===== config.mk =====
export PLATFORM = asap7
export DESIGN_NAME = system_bus_ctrl
export DESIGN_NICKNAME = d
export VERILOG_FILES = /design/src/rtl/system_bus_ctrl.sv
export SDC_FILE = /design/constraint.sdc
export NUM_CORES = 1
export LEC_CHECK = 0
export ABC_AREA = 1
export BUFFER_PORTS_ARGS = -buffer_cell BUFx2_ASAP7_75t_R
export CAP_MARGIN = 5
export CORE_UTILIZATION = 50
export CORNER = BC
export DETAILED_ROUTE_END_ITERATION = 10
export PLACE_DENSITY = 0.73
export SLEW_MARGIN = 20
export SYNTH_ARGS = -nofsm -noshare
export SYNTH_HDL_FRONTEND = slang
export SYNTH_SLANG_ARGS = --single-unit

===== constraint.sdc =====
# times in ps, capacitances in fF
create_clock -name clk -period 229 [get_ports clk]
set_clock_uncertainty 5 [all_clocks]
set_input_delay 22.9 -clock clk [delete_from_list [all_inputs] [get_ports clk]]
set_output_delay 22.9 -clock clk [all_outputs]
set_load 10 [all_outputs]

===== src/rtl/system_bus_ctrl.sv =====
// -----------------------------------------------------------------------------
// system_bus_ctrl
//
// Control unit for a small accumulator CPU. It sequences instruction fetch,
// operand fetch and execute over a shared system bus. It also waits on a
// memory handshake and gives up with a bus error if memory stalls too long.
//
// Parameters
//   TIMEOUT   maximum number of stalled cycles tolerated in a memory wait
//
// Ports
//   clk       clock, all state changes on the rising edge
//   rst_n     asynchronous active-low reset
//   opcode    IR opcode field, meaningful from DEC onward
//   z_flag    accumulator-zero flag (conditional jump)
//   mem_ready memory completes the current read/write this cycle
//   bus_sel   system bus mux select: 0 PCBUS, 1 DRBUS, 2 MEMBUS
//   ar_ld, pc_ld, pc_inc, dr_ld, ir_ld, ac_ld, mem_rd, mem_wr
//             register / memory strobes
//   alu_op    0 PASS, 1 ADD, 2 AND
//   halted    HALT executed, held until reset
//   bus_err   memory wait timed out, held until reset
// -----------------------------------------------------------------------------
module system_bus_ctrl #(
    parameter int TIMEOUT = 15
) (
    input  logic       clk,
    input  logic       rst_n,
    input  logic [3:0] opcode,
    input  logic       z_flag,
    input  logic       mem_ready,
    output logic [1:0] bus_sel,
    output logic       ar_ld,
    output logic       pc_ld,
    output logic       pc_inc,
    output logic       dr_ld,
    output logic       ir_ld,
    output logic       ac_ld,
    output logic       mem_rd,
    output logic       mem_wr,
    output logic [1:0] alu_op,
    output logic       halted,
    output logic       bus_err
);

    localparam int CW = (TIMEOUT < 1) ? 1 : $clog2(TIMEOUT + 1);

    localparam logic [3:0] OPC_NOP  = 4'd0;
    localparam logic [3:0] OPC_LDAC = 4'd1;
    localparam logic [3:0] OPC_STAC = 4'd2;
    localparam logic [3:0] OPC_ADD  = 4'd3;
    localparam logic [3:0] OPC_AND  = 4'd4;
    localparam logic [3:0] OPC_JUMP = 4'd5;
    localparam logic [3:0] OPC_JMPZ = 4'd6;
    localparam logic [3:0] OPC_HALT = 4'd7;

    typedef enum logic [3:0] {
        F1, F2, DEC, OP1, OP2, OP3, EX1, EX2, ST1, HLT, ERR
    } state_t;

    state_t          state_reg, state_next;
    logic [CW-1:0]   wait_cnt_reg, wait_cnt_next;
    logic            timed_out;

    assign timed_out = (wait_cnt_reg == CW'(TIMEOUT));

    always_ff @(posedge clk or negedge rst_n) begin
        if (!rst_n) begin
            state_reg    <= F1;
            wait_cnt_reg <= '0;
        end else begin
            state_reg    <= state_next;
            wait_cnt_reg <= wait_cnt_next;
        end
    end

    always_comb begin
        state_next    = state_reg;
        wait_cnt_next = wait_cnt_reg;
        bus_sel       = 2'd0;
        ar_ld         = 1'b0;
        pc_ld         = 1'b0;
        pc_inc        = 1'b0;
        dr_ld         = 1'b0;
        ir_ld         = 1'b0;
        ac_ld         = 1'b0;
        mem_rd        = 1'b0;
        mem_wr        = 1'b0;
        alu_op        = 2'd0;
        halted        = 1'b0;
        bus_err       = 1'b0;

        // Decode is gated by rst_n so nothing leaks out of the F1 decode
        // while reset is held low.
        if (rst_n) begin
            unique case (state_reg)
                F1, OP1: begin
                    bus_sel    = 2'd0;
                    ar_ld      = 1'b1;
                    state_next = (state_reg == F1) ? F2 : OP2;
                end
                F2, OP2, EX1: begin
                    bus_sel = 2'd2;
                    mem_rd  = 1'b1;
                    if (mem_ready) begin
                        dr_ld  = 1'b1;
                        ir_ld  = (state_reg == F2);
                        pc_inc = (state_reg != EX1);
                        state_next = (state_reg == F2)  ? DEC :
                                     (state_reg == OP2) ? OP3 : EX2;
                    end else if (timed_out) begin
                        state_next = ERR;
                    end
                end
                DEC: begin
                    if (opcode == OPC_NOP || opcode[3])
                        state_next = F1;
                    else if (opcode == OPC_HALT)
                        state_next = HLT;
                    else
                        state_next = OP1;
                end
                OP3: begin
                    bus_sel    = 2'd1;
                    state_next = F1;
                    case (opcode)
                        OPC_JUMP: pc_ld = 1'b1;
                        OPC_JMPZ: pc_ld = z_flag;
                        OPC_LDAC, OPC_ADD, OPC_AND: begin
                            ar_ld      = 1'b1;
                            state_next = EX1;
                        end
                        OPC_STAC: begin
                            ar_ld      = 1'b1;
                            state_next = ST1;
                        end
                        default: state_next = F1;
                    endcase
                end
                EX2: begin
                    bus_sel    = 2'd1;
                    ac_ld      = 1'b1;
                    alu_op     = (opcode == OPC_ADD) ? 2'd1 :
                                 (opcode == OPC_AND) ? 2'd2 : 2'd0;
                    state_next = F1;
                end
                ST1: begin
                    bus_sel = 2'd0;
                    mem_wr  = 1'b1;
                    if (mem_ready)
                        state_next = F1;
                    else if (timed_out)
                        state_next = ERR;
                end
                HLT: halted  = 1'b1;
                ERR: bus_err = 1'b1;
                default: state_next = F1;
            endcase

            // Count stalled cycles in the memory-wait states, saturating.
            if ((state_reg == F2 || state_reg == OP2 || state_reg == EX1 ||
                 state_reg == ST1) && !mem_ready && wait_cnt_reg != '1)
                wait_cnt_next = wait_cnt_reg + CW'(1);

            // Any state change starts the next wait from zero.
            if (state_next != state_reg)
                wait_cnt_next = '0;
        end
    end

endmodule

==> results, run 1 <==
- The mean instance size in the synthesized netlist is 0.1137 µm².
- The top cell type by area accounts for 18.15% of the synthesized area.
- The maximum buffer depth of the clock tree is 2.
- Entering global routing, the biggest net connects 18 pins.
- The die extent in y is 7.780 µm.
- In the routed layout, each cell is associated on average with a via count of 5.616.
- The number of synthesis warnings is 1.
- The effective utilization at floorplan is 51.48%.
- The initial DRC count is 14.
- Cells fill 64.56% of the core in the end.
- At the end of routability-driven placement, the weighted congestion stood at 0.4926.
- The die covers 60.53 µm².
- The slowest stage of the critical path is the DFFASRHQNx1 cell.
- Among all flip-flop cells after synthesis, the most frequent one is DFFASRHQNx1.
- The cell accounting for the most synthesized area is DFFASRHQNx1.
- Sorting the synthesized cells by how often they occur yields INVx1 (21), NOR2x1 (17), NAND2x1 (16), AOI21x1 (10), OAI21x1 (10).
- The slew at the pin closest to its max-slew limit is 48.83 ps.
- Counting cells, the worst reg-to-reg path comes to 11.
- Traced cell by cell, the critical path runs through INVx4 > NAND2x2 > INVx1 > AND3x2 > AND2x2 > AND3x4 > BUFx4f.
- The tool flagged a number of max-cap violations equal to 0.
- The worst min-delay path class is input pin to asynchronous set/reset pin.
- In this run the count of I/O pins placed on the die edge is 22.
- The layout net count is 197.
- The die width is 7.780 µm.
- The CTS tree is built.
- The routed design has 307 µm of wire.
- The time the worst path needs with I/O delays and setup is 223.7 ps.
- Setup repair after global routing left no endpoint under its margin.
- The wire length of the first global-routing pass is 535 µm.
- The placed wire-length estimate after detailed placement is 264 µm.
- Setup violations remaining at the end of the flow were counted as 0.
- After routing the design area is 20.95 µm².
- For this run, asynchronously set or reset flops after synthesis account for 100.0%.
- Once detail routing completed, the nets flagged for antenna violations numbered 0.
- For this run, the slowest stage of the critical path takes 52 ps.
- The endpoint required time on the critical path is 201 ps.
- The cell area after technology mapping is 16.71 µm².
- The region available for standard cell placement spans 32.46 µm².
- The maximum achievable frequency is 4471 MHz.
- In the synthesized netlist, the number of instances is 147.
- Clock latency on the worst-skew pair, taken at its later pin, is 28 ps.
- The CTS root buffer is BUFx2.
- The number of global-route vias before repair was 1269.
- The end of the worst register-to-register path is wait_cnt_reg[0]$_DFFE_PN0P_.
- The sequential cells in the finished layout cover a total of 3.033 µm².
- Across the VDD grid, the largest voltage drop is 11440 µV.
- The number of CTS-inserted buffers is 3.
- The number of inserted filler cells in the final layout is 188.
- In this run the number of H-tree levels came out at 1.
- The total power per unit cell area is 29140 nW/µm².
- In the final timing run, aggregate negative setup slack is 0 ps.
- In this run the tightest slew margin relative to its limit is 84.74%.
- Power comes to 610.6 µW.
- The start of the worst register-to-register path is state_reg[2]$_DFFE_PN0P_.
- The area used by multi-input combinational logic is 11.82 µm².
- The reported leakage power is 0.01274 µW.
- The final route contains 1286 vias.
- Data on the critical path arrives at its endpoint at 196 ps.
- The largest fanout on the critical path is 6.
- For this run, the register share of the synthesized area comes to 18.15%.
- The fraction of final layout cells sized beyond drive strength 1 is 39.04%.
- The number of port buffers is 21.
- The clock net in this run drives a total of 8 sinks.
- The number of synthesized register bits is 8.
- The run finished with clean final reports.
- The final critical path takes up 97.67% of the cycle.
- After clock tree synthesis, the clock-pin slew on the worst setup and hold paths is 12 ps.
- The repair_antennas step left the layout with diodes totalling 0.
- By startpoint and endpoint, the worst setup path is classified as flip-flop to output pin.
- STA classifies the critical path endpoint as an output pin.
- Synthesis instantiated 29 different standard cells from the library.
- The count of standard-cell rows is 21.
- The cell with the most instances after synthesis is INVx1.
- The number of design rule violations left after detail routing is 0.
- The standard cell area after detailed placement is 19.74 µm².
- The number of hold violations in the final report was 0.
- The average detailed-routed wire length per instance is 1.341 µm.
- The worst register-to-register path has a setup slack of 9 ps.
- The first TritonRoute pass finished after 2 iterations.
- After synthesis, the cell types taking the most area are DFFASRHQNx1 (18%), NOR2x1 (8.9%), NAND2x1 (8.4%).
- The kind of launch point of the worst setup path is a flip-flop.
- The synthesis-to-layout area growth is 25.39%.
- The max-slew violation count is 0.
- The sum of overflow across all layers after global routing is 0.
- The aggregate global-route resource usage is 6.895%.
[worst max path at each step]
stage	from	endpoint	slack (ps)	depth (start not counted)
2_1_floorplan	state_reg[0]$_DFFE_PN0P_	pc_inc	2	5
3_3_place_gp	state_reg[1]$_DFFE_PN0P_	wait_cnt_reg[2]$_DFFE_PN0P_	2	8
3_5_place_dp	state_reg[1]$_DFFE_PN0P_	wait_cnt_reg[2]$_DFFE_PN0P_	3	8
4_1_cts	state_reg[2]$_DFFE_PN0P_	alu_op[0]	0.2	7
5_1_grt	state_reg[0]$_DFFE_PN0P_	ar_ld	0.8	8
6_report	state_reg[2]$_DFFE_PN0P_	alu_op[0]	5	7
[metrics by stage]
stage                     hold slack, ps  instances  setup WS (ps)
after floorplan                   0.9965        154          2.418
after global placement             22.10        216          2.319
after detailed placement           22.16        216          2.504
after CTS                          4.378        227         0.2345
after global routing               4.015        229         0.7897
final                              3.682        229          5.340
[area by class of cell]
| cell class | count | area share, % |
|---|---|---|
| clock buffers | 3 | 1.044 |
| multi-input cells | 106 | 56.44 |
| well taps | 42 | 5.846 |
| flip-flops and latches | 8 | 14.47 |
| tie cells | 8 | 1.670 |
| inverters | 26 | 6.402 |
| repair buffers | 36 | 14.13 |
[cell usage in the layout (no fill, tap or decap), types with 7 or more instances in the layout]
master	Yosys	routed
BUFx2	3	22
INVx1	21	21
NOR2x1	17	17
NAND2x1	16	16
BUFx3	1	15
OAI21x1	10	10
AOI21x1	10	10
DFFASRHQNx1	8	8
TIEHIx1	1	8
NAND2x2	7	7
AND3x1	9	7
AO21x1	7	7
[cells by family (layout without fill, tap and decap cells)]
| group | Yosys count | count (layout) | share of synthesized area [%] |
|---|---|---|---|
| compound gates | 34 | 34 | 22.25 |
| buf+inv | 32 | 65 | 11.61 |
| other cells | 1 | 8 | 0.2618 |
| flops | 8 | 8 | 18.15 |
| simple gates | 68 | 68 | 43.89 |
| xor+xnor | 4 | 4 | 3.839 |
[metal layers]
layer	global-route usage, %	vias to the layer above	wire length [µm]
M3	14.92	58	163
M7	0	-	0
M1	-	537	-
M5	2.544	0	12
M6	0	0	0
M2	14.39	676	109
M4	1.611	15	21
[where the power goes]
group,switching [µW],internal [µW]
logic,310,181
clock network,18.5,17.6
registers,17.1,66.7
[worst max-delay path: cells and delay by family (launching register included)]
kind,cells,cell delay [ps]
buf+inv,3,41
simple gates,4,72
flops,1,52
[repair_timing]
action                     in CTS  in global routing
resized for setup               1                  3
setup endpoints to repair       4                  3
pin swaps                       0                  1
setup buffers                   7                  2
cloned                          0                  0
hold endpoints to repair        3                  0
hold buffers                    1                  0
No activity file was read; power rests on OpenSTA's default activity.
==> run 2, diff against run 1 <==
==> constraint.sdc (replaced) <==
# times in ps, capacitances in fF
create_clock -name clk -period 241 [get_ports clk]
set_clock_uncertainty 5 [all_clocks]
set_input_delay 24.1 -clock clk [delete_from_list [all_inputs] [get_ports clk]]
set_output_delay 24.1 -clock clk [all_outputs]
set_load 5 [all_outputs]
==> results, run 2 (synthesis gave the netlist of run 1 again) <==
- The class of the most critical setup path is flip-flop to output pin.
- After detailed routing, the number of remaining DRC violations is 0.
- The die extent in y is 7.780 µm.
- The global placer's final weighted congestion is 0.4856.
- Entering global routing, the biggest net connects 14 pins.
- The number of hold violations in the final report is 0.
- The final design instance area without fill is 20.05 µm².
- The number of global-route vias before repair is 1231.
- Dividing the detail-routed via count by the number of cells gives 5.801.
- The cell occurring most often along the worst timing path is AND3x1.
- The max-slew violation count is 0.
- The library cell used most frequently in the layout, excluding fill and tap cells, is BUFx2.
- The largest fanout on the critical path is 6.
- The clock latency at the later pin of the worst-skew pair is 28 ps.
- Net switching is 56.68% of the power.
- Grouping stages by cell kind, the critical path spends the most delay in simple AND/OR/NAND/NOR gates.
- The library cells used most frequently in the layout, excluding fill and tap cells, are BUFx2 (25), INVx1 (21), NOR2x1 (17).
- The number of stages on the worst setup path is 7.
- The die width is 7.780 µm.
- The die outline area is 60.53 µm².
- The total routed wirelength is 306 µm.
- During placement, the flow inserted port buffers numbering 21.
- The worst-case vdd ir drop is 13450 µV.
- The tree built by TritonCTS fans out to 8 sinks.
- The minimum setup slack among reg-to-reg paths is 16 ps.
- Summed over all nets, wire length on M4 after detailed routing comes to 20 µm.
- The residual antenna-violating net count after detailed routing is 0.
- The worst path uses 96.30% of the clock period.
- Buffers inserted during clock tree synthesis total 3.
- The layout net count is 189.
- The worst min-delay path class is input pin to asynchronous set/reset pin.
- Once detailed placement completed, the half-perimeter wirelength came to 265.4 µm.
- The start of the worst register-to-register path is state_reg[2]$_DFFE_PN0P_.
- The analysis attributes to cell leakage a power of 0.01172 µW.
- The headroom to the max-slew limit is 82.61%.
- The end of the worst register-to-register path is wait_cnt_reg[1]$_DFFE_PN0P_.
- The maximum achievable frequency is 4309 MHz.
- The part of the power in the clock network is 6.7%.
- The root buffer cell chosen for the clock tree is BUFx2.
- The count of placed standard cells including taps is 216.
- STA classifies the critical path endpoint as an output pin.
- For the pin with the worst max-slew slack, the measured transition is 55.64 ps.
- For this run, the slowest stage of the critical path takes 56 ps.
- Internal power comes to 228.8 µW.
- The worst path needs 232.1 ps of the cycle, external delays included.
- The final standard cell utilization of the core is 61.77%.
- The count of boundary I/O pins is 22.
- For the worst setup path, the data arrival time is 203 ps.
- The count of standard-cell rows is 21.
- The length of routed wiring on M2 is 118 µm.
- The iteration count of the initial detailed-routing pass is 3.
- Traced cell by cell, the critical path runs through INVx4 > NAND2x2 > INVx1 > AND3x1 > AND2x2 > AND3x1 > BUFx2.
- The number of cells in the finished layout apart from fillers is 221.
- The area growth from synthesis to layout is 19.98%.
- The M3 layer wire length in the routed design is 153 µm.
- Max-cap violations in this run came to 0.
- The CTS tree is built.
- The share of total power in combinational logic is 77.0%.
- The routed layout has 1282 vias.
- For this configuration, the core starts out at a cell density of 51.48%.
- The average detailed-routed wire length per instance is 1.385 µm.
- The final count of negative-setup-slack endpoints is 0.
- Dividing total power by cell area gives a power density of 26350 nW/µm².
- The core region is 32.46 µm².
- The aggregate global-route resource usage is 6.728%.
- The antenna diode instance count is 0.
- In the final layout, the share of cells above drive strength 1 is 35.20%.
- The sum of overflow across all layers after global routing is 0.
- The logic depth of the worst register-to-register path is 11.
- In this run, flip-flops and latches consume 16.3% of the power.
- In this run the number of H-tree levels came out at 1.
- In this run the cell area measured after placement is 19.61 µm².
- Clock-pin slew was measured on the worst setup and hold paths at 13 ps.
- The worst setup path is launched from a flip-flop.
- Setup repair after global routing left no endpoint under its margin.
- Counting along the longest clock path gives a buffer depth of 2.
- The buffers plus inverters on the worst setup path is 3.
- Gates resized during post-CTS repair numbered 0.
- The flow ran to the end, and the final reports show no timing, DRC or antenna violations.
- The analysis attributes to net switching a power of 299.4 µW.
- The initial DRC count is 10.
- The slowest library cell on the worst path is DFFASRHQNx1.
- The endpoint required time on the critical path is 212 ps.
- The wire length of the first global-routing pass is 523 µm.
- The summed negative setup slack over all endpoints is 0 ps.
run 2: per-stage QoR:
step	hold WS [ps]	power (µW)	setup slack (ps)
2_1_floorplan	2.197	442.2	21.58
3_3_place_gp	23.72	486.5	20.10
3_5_place_dp	23.61	490.6	17.83
4_1_cts	3.077	525.7	0.9508
5_1_grt	3.570	546.5	3.957
6_report	2.302	528.2	8.921
run 2: what timing repair did:
| action | in CTS | in global routing |
|---|---|---|
| endpoints found under the hold margin | 6 | 0 |
| setup endpoints to repair | 0 | 1 |
| hold buffers | 1 | 0 |
| setup buffers | 0 | 1 |
run 2: layout make-up:
type | instances | area (µm²)
Clock buffer | 3 | 0.2187
Tap cell | 42 | 1.225
Sequential cell | 8 | 3.033
Inverter | 26 | 1.341
Timing Repair Buffer | 28 | 2.187
Multi-Input combinational cell | 106 | 11.69
Fill cell | 201 | 12.41
Tie cell | 8 | 0.3499
run 2: per-layer routing:
layer	share of wire, %	vias up	GRT usage, %
M1	-	521	-
M2	39	692	14.63
M3	50	50	14.44
M4	6.5	19	1.190
M5	4.2	0	2.398
M6	0	0	0
M7	0	-	0
run 2: how the worst max path moves through the flow:
stage / start / end
2_1_floorplan: state_reg[0]$_DFFE_PN0P_ / wait_cnt_reg[0]$_DFFE_PN0P_
3_5_place_dp: state_reg[3]$_DFFE_PN0P_ / wait_cnt_reg[0]$_DFFE_PN0P_
5_1_grt: state_reg[1]$_DFFE_PN0P_ / ar_ld
3_3_place_gp: state_reg[3]$_DFFE_PN0P_ / wait_cnt_reg[0]$_DFFE_PN0P_
4_1_cts: state_reg[3]$_DFFE_PN0P_ / ar_ld
6_report: state_reg[2]$_DFFE_PN0P_ / alu_op[0]
run 2: power groups by stage:
stage	sequential (µW)	combinational [µW]	clock, µW
finish	86.4	407	35.3
global route	87.1	423	36.4
CTS	87.9	403	34.8
detailed placement	88.8	402	0
global placement	88.4	398	0
floorplan	92.6	350	0
==> run 3, diff against run 2 <==
clock period = 220 ps   (was 241 ps; I/O delays follow)
==> results, run 3 (synthesis gave the netlist of run 1 again) <==
- The run finished with clean final reports.
- The HPWL after detailed placement is 285.5 µm.
- The final critical path takes up 99.56% of the cycle.
- The count of boundary I/O pins is 22.
- Combinational cells account for 81.2% of the total power.
- The switching power is 353.4 µW.
- The number of cells in the finished layout apart from fillers is 242.
- The maximum buffer depth of the clock tree is 2.
- Routability-driven placement finished with a final weighted congestion of 0.4916.
- The antenna diode instance count is 0.
- In this run the worst path has a maximum fanout of 5.
- Setup slack on the worst reg-to-reg path comes out at 2 ps.
- The number of cells on the worst reg-to-reg path is 11.
- The minimum hold slack is 1.708 ps.
- From synthesis to final layout, the design area changed by 32.63%.
- In the post-route analysis, the smallest setup slack over all paths is 0.9681 ps.
- The internal portion of the total power is 329.9 µW.
- The clock latency at the later pin of the worst-skew pair is 29 ps.
- The max-slew violation count is 0.
- Across the run, the number of max-cap violations was 0.
- The clock-pin slew reported for the worst setup and hold paths after clock tree synthesis is 13 ps.
- Across the VDD grid, the largest voltage drop is 13680 µV.
- The setup slack after placement is -6.005 ps.
- The area of the core region is 32.46 µm².
- The detail route stage leaves a number of antenna-violating nets equal to 0.
- The time the worst path needs with I/O delays and setup is 219.0 ps.
- In the final layout, the share of cells above drive strength 1 is 43.50%.
- The CTS tree is built.
- The clock sink count is 8.
- The first detailed-routing pass took 2 iterations.
- The first global-routing pass estimated 562 µm of wire.
- After floorplanning, the core was divided into 21 placement rows.
- In this run the critical register-to-register path is captured at wait_cnt_reg[0]$_DFFE_PN0P_.
- After detailed routing, the number of vias per cell comes to 5.872.
- The number of inserted filler cells in the final layout is 181.
- The maximum achievable frequency is 4566 MHz.
- The initial DRC count is 20.
- In this run the tool buffered the top-level ports with 21 buffer cells.
- At the worst endpoint, the required time is 193 ps.
- The sum of overflow across all layers after global routing is 0.
- Wires add up to 364 µm.
- The number of H-tree levels is 1.
- The die extent in y is 7.780 µm.
- Setup repair after global routing could not meet its margin everywhere.
- The die is 7.780 µm wide.
- The headroom to the max-slew limit is 85.17%.
- The effective utilization at floorplan is 51.48%.
- The aggregate global-route resource usage is 7.401%.
- The start of the worst register-to-register path is state_reg[3]$_DFFE_PN0P_.
- The number of hold violations in the final report is 0.
- The class of the most critical setup path is flip-flop to output pin.
- In this run the power density over the cells is 30830 nW/µm².
- Setup violations remaining at the end of the flow were counted as 0.
- Including well taps, the total number of placed cells is 219.
- The net switching share of the total power is 51.72%.
- The worst setup path is launched from a flip-flop.
- The die covers 60.53 µm².
- For this design the static power due to leakage is 0.01411 µW.
- The number of CTS-inserted buffers is 3.
- Detailed routing inserted a total of 1421 vias.
- Per report_power, the sequential group accounts for 13.0% of the total.
- Per report_power, the clock group accounts for 5.8% of the total.
- Entering global routing, the biggest net connects 17 pins.
- After detailed routing, the number of remaining DRC violations is 0.
- For the pin with the worst max-slew slack, the measured transition is 47.45 ps.
- The layout net count is 210.
- The library cell used most frequently in the layout, excluding fill and tap cells, is BUFx3.
- STA classifies the critical path endpoint as an output pin.
- The number of global-route vias before repair is 1305.
- The tree is rooted in a BUFx2.
- The tightest min-delay check is of the input pin to asynchronous set/reset pin type.
- Leaving out fill and tap cells, the most frequent cells in the layout are BUFx3 (26), BUFx2 (21), INVx1 (20).
- The average detailed-routed wire length per instance is 1.504 µm.
- The critical path data arrival time is 192 ps.
==> run 3: cell type report <==
class | instances | area (µm²) | share of cell area, %
Tap cell | 42 | 1.225 | 5.526
Sequential cell | 8 | 3.033 | 13.68
Timing Repair Buffer | 49 | 4.257 | 19.21
Clock buffer | 3 | 0.2187 | 0.9868
Multi-Input combinational cell | 106 | 11.72 | 52.89
Tie cell | 8 | 0.3499 | 1.579
Inverter | 26 | 1.356 | 6.118
==> run 3: power by group through the flow <==
stage	sequential (µW)	combinational, µW	clock, µW
finish	88.6	555	39.6
global route	89.5	573	40.4
CTS	92.7	494	38.6
detailed placement	105	445	0
global placement	103	439	0
floorplan	101	383	0
==> run 3: worst max-delay path by stage <==
stage | startpoint | end | slack (ps) | depth (start not counted)
after global placement | state_reg[0]$_DFFE_PN0P_ | wait_cnt_reg[0]$_DFFE_PN0P_ | 0.2 | 11
after floorplan | state_reg[0]$_DFFE_PN0P_ | wait_cnt_reg[0]$_DFFE_PN0P_ | 0.6 | 11
after CTS | state_reg[3]$_DFFE_PN0P_ | wait_cnt_reg[0]$_DFFE_PN0P_ | 0.03 | 10
after detailed placement | state_reg[0]$_DFFE_PN0P_ | wait_cnt_reg[0]$_DFFE_PN0P_ | -6 | 11
after global routing | state_reg[0]$_DFFE_PN0P_ | ar_ld | -3 | 8
final | state_reg[0]$_DFFE_PN0P_ | ar_ld | 1 | 8
==> run 3: what timing repair did <==
item | CTS | global route
pin swaps | 3 | 13
resized for setup | 3 | 8
setup endpoints to repair | 8 | 8
hold buffers | 1 | 0
hold endpoints to repair | 3 | 0
setup buffers | 8 | 11
==> run 3: per-stage QoR <==
stage	util (%)	power [µW]	TNS [ps]	area, µm²
floorplan	-	484.4	0	17.01
global route	68.28	702.8	-12.07	22.16
detailed placement	61.23	549.9	-19.97	19.87
global placement	61.23	542.8	0	19.87
finish	68.28	683.3	0	22.16
CTS	64.60	625.2	0	20.97
==> run 3: routing by layer <==
| layer | track usage [%] | vias up | wire (µm) |
|---|---|---|---|
| M4 | 1.541 | 22 | 22 |
| M6 | 0 | 0 | 0 |
| M5 | 2.907 | 0 | 14 |
| M7 | 0 | - | 0 |
| M1 | - | 563 | - |
| M3 | 17.67 | 66 | 208 |
| M2 | 13.56 | 770 | 119 |
==> run 3: worst max-delay path: stages (launching register included) <==
cell and delay (ps):
DFFASRHQNx1 39, BUFx3 20, INVx6 8, NAND2x2 13, NOR2x2 16, OAI21x1 15
NAND2x1 15, OA21x2 19, BUFx6f 14
